--- src/rtl/imem_loader.sv ---
// imem_loader: boot-time loader that turns a valid/ready byte stream into
// 16-bit instruction words and writes them to instruction memory from
// address 0. The CPU is held (cpu_run low) until the image is complete.
// Stream: length N (high byte first), N words (high byte first), then an
// optional checksum byte when IMEM_LOADER_CHECKSUM_EN is defined.
module imem_loader #(
  parameter int IW     = 16,
  parameter int ADDR_W = 8
) (
  input  logic              clk,
  input  logic              rst,
  input  logic [7:0]        in_data,
  input  logic              in_valid,
  output logic              in_ready,
  input  logic              reload,
  output logic              im_wen,
  output logic [ADDR_W-1:0] im_addr,
  output logic [IW-1:0]     im_wdata,
  output logic              cpu_run,
  output logic              done,
  output logic              err,
  output logic [15:0]       word_cnt
);

`ifdef IMEM_LOADER_CHECKSUM_EN
  typedef enum logic [2:0] {LEN_HI, LEN_LO, W_HI, W_LO, CHK, DONE, ERROR} state_t;
  localparam state_t END_ST = CHK;
`else
  typedef enum logic [2:0] {LEN_HI, LEN_LO, W_HI, W_LO, DONE, ERROR} state_t;
  localparam state_t END_ST = DONE;
`endif

  // Largest legal image: exactly fills the memory, no wrap.
  localparam logic [16:0] MAX_WORDS = 17'd1 << ADDR_W;

  state_t state_q, state_d;

  logic [15:0]       len_q, len_d;
  logic [7:0]        hi_q, hi_d;
  logic [15:0]       cnt_d;
  logic              wen_d;
  logic [ADDR_W-1:0] addr_d;
  logic [IW-1:0]     wdata_d;
  logic              accept;
  logic              receiving;
  logic [15:0]       len_word;
  logic              last_word;

`ifdef IMEM_LOADER_CHECKSUM_EN
  logic [7:0]        chk_q, chk_d;
`endif

  assign receiving = (state_q != DONE) && (state_q != ERROR);
  assign in_ready  = rst && receiving;
  assign accept    = in_valid && in_ready;
  assign len_word  = {len_q[15:8], in_data};
  assign last_word = ((word_cnt + 16'd1) == len_q);

  // Next-state and next-register values; every byte moves the FSM on accept only.
  always_comb begin
    state_d = state_q;
    len_d   = len_q;
    hi_d    = hi_q;
    cnt_d   = word_cnt;
    wen_d   = 1'b0;
    addr_d  = im_addr;
    wdata_d = im_wdata;
`ifdef IMEM_LOADER_CHECKSUM_EN
    chk_d   = chk_q;
    if (accept && (state_q != CHK)) begin
      chk_d = chk_q ^ in_data;
    end
`endif
    case (state_q)
      LEN_HI: begin
        if (accept) begin
          len_d   = {in_data, 8'h00};
          state_d = LEN_LO;
        end
      end
      LEN_LO: begin
        if (accept) begin
          len_d = len_word;
          if ({1'b0, len_word} > MAX_WORDS) begin
            state_d = ERROR;
          end else if (len_word == 16'd0) begin
            state_d = END_ST;
          end else begin
            state_d = W_HI;
          end
        end
      end
      W_HI: begin
        if (accept) begin
          hi_d    = in_data;
          state_d = W_LO;
        end
      end
      W_LO: begin
        if (accept) begin
          wen_d   = 1'b1;
          addr_d  = word_cnt[ADDR_W-1:0];
          wdata_d = IW'({hi_q, in_data});
          cnt_d   = word_cnt + 16'd1;
          state_d = last_word ? END_ST : W_HI;
        end
      end
`ifdef IMEM_LOADER_CHECKSUM_EN
      CHK: begin
        if (accept) begin
          state_d = ((chk_q ^ in_data) == 8'h00) ? DONE : ERROR;
        end
      end
`endif
      DONE, ERROR: begin
        if (reload) begin
          state_d = LEN_HI;
          cnt_d   = 16'd0;
`ifdef IMEM_LOADER_CHECKSUM_EN
          chk_d   = 8'h00;
`endif
        end
      end
      default: begin
        state_d = LEN_HI;
      end
    endcase
  end

  // State and registered outputs; status flags follow the state being entered.
  always_ff @(posedge clk) begin
    if (!rst) begin
      state_q  <= LEN_HI;
      len_q    <= 16'd0;
      hi_q     <= 8'h00;
      word_cnt <= 16'd0;
      im_wen   <= 1'b0;
      im_addr  <= '0;
      im_wdata <= '0;
      cpu_run  <= 1'b0;
      done     <= 1'b0;
      err      <= 1'b0;
    end else begin
      state_q  <= state_d;
      len_q    <= len_d;
      hi_q     <= hi_d;
      word_cnt <= cnt_d;
      im_wen   <= wen_d;
      im_addr  <= addr_d;
      im_wdata <= wdata_d;
      cpu_run  <= (state_d == DONE);
      done     <= (state_d == DONE);
      err      <= (state_d == ERROR);
    end
  end

`ifdef IMEM_LOADER_CHECKSUM_EN
  // Running XOR of every image byte, cleared on reset and on reload.
  always_ff @(posedge clk) begin
    if (!rst) begin
      chk_q <= 8'h00;
    end else begin
      chk_q <= chk_d;
    end
  end
`endif

endmodule

--- config.mk ---
export PLATFORM = ihp-sg13g2
export DESIGN_NAME = imem_loader
export DESIGN_NICKNAME = d
export VERILOG_FILES = /design/src/rtl/imem_loader.sv
export SDC_FILE = /design/constraint.sdc
export NUM_CORES = 1
export LEC_CHECK = 0
export ABC_CLOCK_PERIOD_IN_PS = 1900
export BUFFER_PORTS_ARGS = -buffer_cell sg13g2_buf_2
export CAP_MARGIN = 10
export CORE_UTILIZATION = 58
export CTS_CLUSTER_DIAMETER = 120
export DETAILED_ROUTE_END_ITERATION = 16
export PLACE_DENSITY = 0.82
export SLEW_MARGIN = 20
export SYNTH_ARGS = -nofsm -noshare
export SYNTH_HDL_FRONTEND = slang
export SYNTH_SLANG_ARGS = --single-unit
--- constraint.sdc ---
create_clock -name clk -period 1.9 [get_ports clk]
set_input_delay 0.475 -clock clk [delete_from_list [all_inputs] [get_ports clk]]
set_output_delay 0.475 -clock clk [all_outputs]
set_load 0.05 [all_outputs]
==> results.toml, run 1 <==
[detailed_routing]
first_iter_violations = 235
drt_pass1_iterations = 4
drc = 0
via_per_inst = 5.63
wirelength_mm = 13.4
routed-via-count = 3398
postRouteAntennaNets = 0
wire_per_inst_um = 22.2

[critical_path]
cp_max_fo = 7
crit_chain = "nand3_1, nor4_2, o21ai_1, a221oi_1, and3_1, a22oi_1, nor2b_1"
cp.arrival_ns = 1.87
max_stage_delay_ns = 0.34
start_kind = "flip-flop"
reg2reg_from = "word_cnt[1]"
required_ns = 2.10
crit_type = "reg2reg"
startpoint = "word_cnt[1]"
crit_slowest_cell = "nor4_2"
endpoint_kind = "flip-flop"

[floorplan]
die-area_um2 = 20600
ios = 57
rows = 28
die_w_um = 143
tap_cells = 0
initial_core_util_pct = 59.7
die_h_um = 143
core_um2 = 11400

[sta]
maxSlewViolCount = 0
fin_skew_ns = 0.00359
maxSlewHeadroom_pct = 85.8
fin_crit_sh_pct = 87.8
tightest_slew_ns = 0.357
grt_setup_unrepaired = "false"
hold_violations = 0
max_freq_mhz = 599
drv_fanout = 1
tns_ns = 0
finalCriticalPeriod_ns = 1.67
timing.hold.ws_ns = 0.299
setup_viol = 0

[global_route]
overflow = 0
grt_max_degree = 17
grt.total_usage_pct = 9.40
grtUsagemetal2_pct = 24.7
grt_pass1_wl_mm = 21.7
busiest_layer = "Metal2"
first_global_vias = 3445
use_metal3_pct = 14.1
globalRoutemetal4Util_pct = 0.0454
antenna_found_initial = 0

[finish]
syn2layout_area_growth_pct = 21.7
nets = 608
drive_gt1_share_pct = 12.7
nFillCells = 556
design_area_um2 = 8300
multi_input_area_um2 = 3040
antenna-diode-count = 0
stdcell_count = 604
regArea_um2 = 3430

[run_status]
violations = "fanout limit"
run_status = "finished with violations"

[synthesis]
synth_cells = 442
yosys.cell_types.count = 29
yosysWarnings = 1
synth_flop_cell = "dfrbpq_1"
ys_ff_latch = 70
yosysSeqAreaShare_pct = 50.2
avgSynthCellArea_um2 = 15.4
syn_area_um2 = 6830

[pwr]
clockPowerShare_pct = 33.2
switching_share_pct = 15.9
pwr-share-seq_pct = 63.0
irDropWorstVdd_mv = 4.88
power.switching_uw = 510
power.density_nw_per_um2 = 387
intPower_uw = 2700
leakage_uw = 0.229
p_comb_share_pct = 3.8

[clock_tree]
clk_path_buf_depth = 2
cts_buffers = 17
clock_latency_ns = 0.33
postCtsSetupRepairBufs = 0
h-tree-depth = 4
clkSinkCount = 70
hold_buffers = 0
ctsResizeCount = 0
clk_pin_slew_ns = 0.03
clockRootBuffer = "buf_4"
cts_tree = "built"

[worst_hold_path]
hold_class = "reg2reg"
min_from = "hi_q[1]"

[flow_run]
drv_cap = 0

[placed_design]
dpl.cell_count = 577
place_area_um2 = 7860
io_buffers = 56
hpwl_mm = 10.3
gp_congestion = 0.526
## cells in the final DEF (no fill, tap or decap)
| cell | netlist | final |
|---|---|---|
| buf_2 | 2 | 58 |
| tiehi | 1 | 70 |
| nand3b_1 | 8 | 8 |
| inv_1 | 13 | 23 |
| mux2_1 | 5 | 5 |
| buf_1 | 26 | 39 |
| a21o_1 | 5 | 5 |
| buf_8 | 3 | 16 |
| a221oi_1 | 4 | 4 |
| nor2b_1 | 6 | 6 |
| nand2b_1 | 24 | 24 |
| nand2_1 | 73 | 73 |
| xor2_1 | 2 | 2 |
| nor4_2 | 1 | 1 |
| nor3_2 | 1 | 1 |
| or3_1 | 4 | 4 |
| and3_1 | 5 | 5 |
| o21ai_1 | 26 | 26 |
| or2_1 | 1 | 1 |
| nor3_1 | 14 | 14 |
| nor2_1 | 28 | 28 |
| nor4_1 | 7 | 7 |
| a22oi_1 | 5 | 5 |
| dfrbpq_1 | 70 | 70 |
| and2_1 | 5 | 5 |
| nand4_1 | 8 | 8 |
| nand3_1 | 21 | 21 |
| buf_4 | 0 | 1 |
| a21oi_1 | 66 | 66 |
| xnor2_1 | 8 | 8 |
## through the flow
stage	util [%]	setup WS, ns	power [uW]
finish	72.7	0.232	3210
global route	72.7	0.0557	3320
CTS	72.7	0.249	3230
detailed placement	68.7	0.194	2160
global placement	68.7	0.285	2160
floorplan	-	0.283	2120
## synthesized netlist by cell type (2+ instances only)
cell	number	area, um2
nand2_1	73	530
dfrbpq_1	70	3430
a21oi_1	66	599
nor2_1	28	203
buf_1	26	189
o21ai_1	26	236
nand2b_1	24	218
nand3_1	21	191
nor3_1	14	127
inv_1	13	70.8
nand3b_1	8	102
nand4_1	8	87.1
xnor2_1	8	116
nor4_1	7	76.2
nor2b_1	6	54.4
a21o_1	5	63.5
a22oi_1	5	54.2
and2_1	5	45.4
and3_1	5	63.5
mux2_1	5	90.7
a221oi_1	4	58.1
or3_1	4	50.8
buf_8	3	70.8
buf_2	2	18.1
xor2_1	2	29.0
## power by group through the flow
stage               combinational (uW)  sequential [uW]  clock [uW]
floorplan                         80.1             2040           0
global placement                   116             2040           0
detailed placement                 118             2040           0
CTS                                118             2020        1090
global route                       136             2020        1160
finish                             122             2020        1070
## critical path, delay by kind of cell (launching register included)
family          cells  cell delay (ns)
simple gates        4             0.92
flops               1             0.26
compound gates      3             0.37
## final cells by class
type	instances	area share [%]
Tie cell	70	6.12
Clock inverter	10	0.655
Inverter	13	0.852
Timing Repair Buffer	97	9.74
Sequential cell	70	41.3
Clock buffer	17	4.72
Multi-Input combinational cell	327	36.6
## final timing paths
| check | slack, ns | to | depth (start not counted) |
|---|---|---|---|
| worst max register to register | 0.23 | done | 7 |
| worst min register to register | 0.30 | im_wdata[9] | 2 |
| worst max-delay path | 0.23 | done | 7 |
| worst min-delay path | 0.30 | im_wdata[9] | 2 |
## routing by layer
metal	part of all wire, %	routed length, um	vias to the layer above
Metal5	0.28	37	-
Metal4	3.0	405	2
Metal3	42	5660	69
Metal2	54	7280	1507
Metal1	-	-	1820
## registers in the layout, indices dropped and copies added (netlist names)
| signal | cells |
|---|---|
| im_wen | 1 |
| hi_q | 8 |
| state_q | 3 |
| len_q | 16 |
| im_addr | 8 |
| word_cnt | 16 |
| err | 1 |
| done | 1 |
| im_wdata | 16 |
## logic make-up (layout without fill, tap and decap cells)
logic type,count (synthesis),count (layout),synth area share (%)
compound gates,106,106,14.8
flops,70,70,50.2
simple gates,206,206,26.3
other cells,1,70,0.106
mux,5,5,1.33
xor+xnor,10,10,2.13
buf+inv,44,137,5.10
No activity file was read; power rests on OpenSTA's default activity.
==> run 2, diff against run 1 <==
--- a/config.mk
+++ b/config.mk
@@ -6,7 +6,7 @@
 export NUM_CORES = 1
 export LEC_CHECK = 0
 export ABC_CLOCK_PERIOD_IN_PS = 1900
-export BUFFER_PORTS_ARGS = -buffer_cell sg13g2_buf_2
+export BUFFER_PORTS_ARGS = -buffer_cell sg13g2_buf_1
 export CAP_MARGIN = 10
 export CORE_UTILIZATION = 58
 export CTS_CLUSTER_DIAMETER = 120
==> run 2 against run 1 <==
  * The run still ends with fanout limit unresolved
  * Cell area shrank 0.79%
  * Clock power is essentially flat
  * Fmax grew 0.96%
  * Flip-flop and latch count is the same
  * Largest power group unchanged
  * Highest routed layer is now Metal4
==> results.toml, run 2 (synthesized netlist as in run 1, its figures left out) <==
[run_status]
run_status = "finished with violations"
violations = "fanout limit"

[placed_design]
io_buffers = 56
dpl.cell_count = 578
hpwl_mm = 10.1
gp_congestion = 0.521
place_area_um2 = 7790
post-place-ws_ns = 0.195

[floorplan]
core_um2 = 11400
initial_core_util_pct = 59.7
die_h_um = 143
rows = 28
die_w_um = 143
ios = 57
die-area_um2 = 20600
tap_cells = 0

[detailed_routing]
drt_pass1_iterations = 4
first_iter_violations = 246
postRouteAntennaNets = 0
via_per_inst = 5.71
wirelength_mm = 13.1
routed-via-count = 3456
wire_per_inst_um = 21.6
drc = 0

[clock_tree]
h-tree-depth = 4
cts_tree = "built"
ctsResizeCount = 0
clockRootBuffer = "buf_4"
cts_buffers = 17
clock_latency_ns = 0.33
hold_buffers = 0
clkSinkCount = 70
postCtsSetupRepairBufs = 0
clk_path_buf_depth = 2
clk_pin_slew_ns = 0.03

[finish]
reg_top3 = "im_wdata: 16 flops, len_q: 16 flops, word_cnt: 16 flops"
layout_commonest_cell = "buf_1"
syn2layout_area_growth_pct = 20.7
design_area_um2 = 8240
antenna-diode-count = 0
drive_gt1_share_pct = 3.47
fin_util_pct = 72.1
final_cell_mix = "buf_1 (96), nand2_1 (73), dfrbpq_1 (70), tiehi (70), a21oi_1 (66)"
stdcell_count = 605
nFillCells = 554
nets = 609

[sta]
setup_viol = 0
tns_ns = 0
tightest_slew_ns = 0.351
fin_crit_sh_pct = 87.0
grt_setup_unrepaired = "false"
setup_slack_ns = 0.247
hold_violations = 0
max_freq_mhz = 605
finalCriticalPeriod_ns = 1.65
fin_skew_ns = 0.00480
maxSlewHeadroom_pct = 86.0
maxSlewViolCount = 0
drv_fanout = 1

[flow_run]
drv_cap = 0

[global_route]
grt_pass1_wl_mm = 21.4
grt.total_usage_pct = 9.21
grt_max_degree = 17
antenna_found_initial = 0
overflow = 0
first_global_vias = 3481

[worst_hold_path]
min_to = "im_wdata[12]"
min_from = "im_wdata[12]"
hold_class = "reg2reg"
hold_depth = 2

[pwr]
pwr-share-seq_pct = 63.1
power.switching_uw = 502
switching_share_pct = 15.7
intPower_uw = 2700
p_comb_share_pct = 3.9
power.density_nw_per_um2 = 389
leakage_uw = 0.234
clockPowerShare_pct = 33.1
irDropWorstVdd_mv = 4.50

[critical_path]
endpoint_kind = "flip-flop"
reg2reg_from = "word_cnt[5]"
cp.arrival_ns = 1.86
r2r_end = "err"
crit_type = "reg2reg"
r2r_slack_ns = 0.25
cp_max_fo = 6
required_ns = 2.11
ff2ff_path_depth = 7
start_kind = "flip-flop"
==> run 2: cell types whose count changed in the layout (fill, tap and decap cells not counted) <==
cell	change
buf_1	+57
buf_2	-58
buf_8	+2
==> run 2: cell type report <==
cell class	instances	area, um2	share of cell area [%]
timing repair buffer	98	744	9.03
clock inverter	10	54.4	0.661
inverter	13	70.8	0.859
tie	70	508	6.17
sequential	70	3430	41.6
multi-input combinational	327	3040	36.9
clock buffer	17	392	4.76
==> run 2: worst max-delay path by stage <==
stage / start / end / cells past startpoint
2_1_floorplan: rst / in_ready / 4
3_3_place_gp: rst / len_q[14] / 7
3_5_place_dp: rst / word_cnt[10] / 9
4_1_cts: word_cnt[5] / err / 7
5_1_grt: word_cnt[5] / err / 7
6_report: word_cnt[5] / err / 7
==> run 2: power by group through the flow <==
stage	logic (uW)	registers (uW)	clock network, uW
after floorplan	80.1	2040	0
after global placement	118	2040	0
after detailed placement	120	2040	0
after CTS	121	2020	1080
after global routing	139	2020	1150
final	124	2020	1060
==> run 2: metal layers <==
metal   vias up  wire (um)  track usage [%]
Metal5        -          0                0
Metal1     1816          -                -
Metal4        0        641           0.0681
Metal3      115       5470             13.4
Metal2     1525       6950             24.6
==> run 2: worst max-delay path: stages, from the launching register on <==
cell      delay (ns)
dfrbpq_1        0.28
nand3_1         0.30
nor4_2          0.32
o21ai_1         0.09
a221oi_1        0.16
and3_1          0.19
a22oi_1         0.12
nor2_1          0.07
==> run 2: metrics by stage <==
step,power (uW),hold WS [ns]
after detailed placement,2160,0.289
after CTS,3220,0.298
after global placement,2160,0.285
after floorplan,2120,0.274
after global routing,3310,0.318
final,3210,0.296
==> run 3, diff against run 2 <==
--- a/config.mk
+++ b/config.mk
@@ -5,13 +5,14 @@
 export SDC_FILE = /design/constraint.sdc
 export NUM_CORES = 1
 export LEC_CHECK = 0
-export ABC_CLOCK_PERIOD_IN_PS = 1900
+export ABC_CLOCK_PERIOD_IN_PS = 1500
 export BUFFER_PORTS_ARGS = -buffer_cell sg13g2_buf_1
 export CAP_MARGIN = 10
-export CORE_UTILIZATION = 58
+export CORE_MARGIN = 30
+export CORE_UTILIZATION = 52
 export CTS_CLUSTER_DIAMETER = 120
 export DETAILED_ROUTE_END_ITERATION = 16
-export PLACE_DENSITY = 0.82
+export PLACE_DENSITY = 0.78
 export SLEW_MARGIN = 20
 export SYNTH_ARGS = -nofsm -noshare
 export SYNTH_HDL_FRONTEND = slang
==> constraint.sdc (replaced) <==
create_clock -name clk -period 1.5 [get_ports clk]
set_input_delay 0.375 -clock clk [delete_from_list [all_inputs] [get_ports clk]]
set_output_delay 0.375 -clock clk [all_outputs]
set_load 0.05 [all_outputs]
==> run 3 against run 2 <==
  * The flow still finishes with violations (fanout limit)
  * Flip-flop and latch count stayed put
  * Fmax is 19% higher
  * Highest routed layer is now Metal5
  * Combinational power rose by 33%
  * Sequential power up 27%
  * Cell area up 3.5%
  * Non-clock buffer count is 27 higher
  * First-iteration DRC count shrank 6.9%
  * Setup slack lost 0.14 ns
  * Clock-buffer cell count increased by 5
  * Final cell count up 5.3%
  * Largest cell class unchanged
  * Worst hold slack worse by 0.0038 ns
==> results.toml, run 3 (synthesized netlist as in run 1, its figures left out) <==
[detailed_routing]
wl_metal3_mm = 6.11
postRouteAntennaNets = 0
via_per_inst = 5.56
drt_pass1_iterations = 4
metal4WireLength_um = 646
first_iter_violations = 229
wirelength_metal2_mm = 7.55
routed-via-count = 3542
drc = 0
wirelength_mm = 14.3
wire_per_inst_um = 22.5

[global_route]
grt_pass1_wl_mm = 22.0
grt.total_usage_pct = 6.29
grt_max_degree = 17
first_global_vias = 3422
antenna_found_initial = 0
overflow = 0

[sta]
tightest_slew_ns = 0.318
max_freq_mhz = 718
tns_ns = 0
setup_viol = 0
drv_fanout = 1
maxSlewHeadroom_pct = 87.3
finalCriticalPeriod_ns = 1.39
fin_skew_ns = 0.00570
maxSlewViolCount = 0
fin_crit_sh_pct = 92.8
setup_slack_ns = 0.108
hold_violations = 0

[floorplan]
core_um2 = 13000
die_h_um = 175
die_w_um = 175
initial_core_util_pct = 52.7
ios = 57
die-area_um2 = 30500
rows = 30
tap_cells = 0

[critical_path]
required_ns = 1.70
ff2ff_path_depth = 8
endpoint_kind = "flip-flop"
max_stage_delay_ns = 0.21
cp.arrival_ns = 1.59
crit_chain = "nand3_1, buf_2, nor3_2, xnor2_1, a221oi_1, and3_1, a22oi_1, nor2b_1"
cpLargestDelayFamily = "simple AND/OR/NAND/NOR gates"
crit_slowest_cell = "nor3_2"
cp_max_fo = 6
cp_num_cells = 8
timing.critical_path.buf_inv = 1
crit_type = "reg2reg"
start_kind = "flip-flop"

[finish]
regArea_um2 = 3440
final_cell_mix = "buf_1 (118), nand2_1 (73), tiehi (70)"
nFillCells = 679
reg_top3 = "im_wdata: 16 flops, len_q: 16 flops, word_cnt: 16 flops"
antenna-diode-count = 0
multi_input_area_um2 = 3050
design_area_um2 = 8530
syn2layout_area_growth_pct = 24.9
drive_gt1_share_pct = 5.97
nets = 636
layout_commonest_cell = "buf_1"

[clock_tree]
clk_path_buf_depth = 2
clockRootBuffer = "buf_4"
cts_buffers = 17
clock_latency_ns = 0.33
clkSinkCount = 70
cts_tree = "built"
h-tree-depth = 4
clk_pin_slew_ns = 0.03

[flow_run]
drv_cap = 0

[placed_design]
place_area_um2 = 8010
hpwl_mm = 11.3
gp_congestion = 0.512
io_buffers = 56
post-place-ws_ns = 0.0246

[run_status]
run_status = "finished with violations"
violations = "fanout limit"

[worst_hold_path]
hold_depth = 2
hold_class = "reg2reg"

[pwr]
power.density_nw_per_um2 = 483
irDropWorstVdd_mv = 15.6
leakage_uw = 0.311
-- run 3: cell count changes in the layout (fill, tap and decap cells not counted), moves of 3 or more --
cell      previous run  this run
buf_4                1         4
dfrbpq_2             0         6
buf_1               96       118
buf_2                0         7
dfrbpq_1            70        64
-- run 3: where the power goes --
part	total (uW)	internal (uW)	switching [uW]
Combinational	165	60.2	105
Sequential	2560	2550	14.9
Clock	1390	860	534
Total	4120	3470	654
-- run 3: final timing paths --
kind	from	slack [ns]	endpoint
min	im_wdata[13]	0.29	im_wdata[13]
max	word_cnt[5]	0.11	done
min reg2reg	im_wdata[13]	0.29	im_wdata[13]
max reg2reg	word_cnt[5]	0.11	done
-- run 3: per-layer routing --
layer / share of wire (%) / vias to the layer above / GRT usage, %
Metal5: 0.13 / - / 0
Metal4: 4.5 / 3 / 0.116
Metal3: 43 / 105 / 9.68
Metal2: 53 / 1552 / 16.1
Metal1: - / 1882 / -
-- run 3: repair_timing --
item | 4_1_cts | 5_1_grt
resized for setup | 0 | 3
hold buffers | 0 | 0
endpoints found under the setup margin | 0 | 5
setup buffers | 0 | 2
-- run 3: through the flow --
step	total power [uW]	cells	utilization [%]	hold slack, ns
6_report	4120	637	65.8	0.292
3_5_place_dp	2750	603	61.8	0.287
3_3_place_gp	2750	603	61.8	0.284
2_1_floorplan	2690	511	-	0.274
4_1_cts	4150	635	65.6	0.282
5_1_grt	4250	637	65.8	0.276
-- run 3: layout make-up --
class / instances / area share, %
Clock inverter: 10 / 0.638
Inverter: 13 / 0.830
Timing Repair Buffer: 125 / 11.4
Clock buffer: 22 / 5.02
Sequential cell: 70 / 40.3
Multi-Input combinational cell: 327 / 35.8
Tie cell: 70 / 5.96
-- run 3: worst reg2reg max path: cells and delay by family (launching register included) --
family / cells / stage delay, ns
DFF: 1 / 0.20
buffers and inverters: 1 / 0.13
AOI/OAI and AO/OA: 2 / 0.27
and+or+nand+nor: 4 / 0.57
xor gates and xnor gates: 1 / 0.11
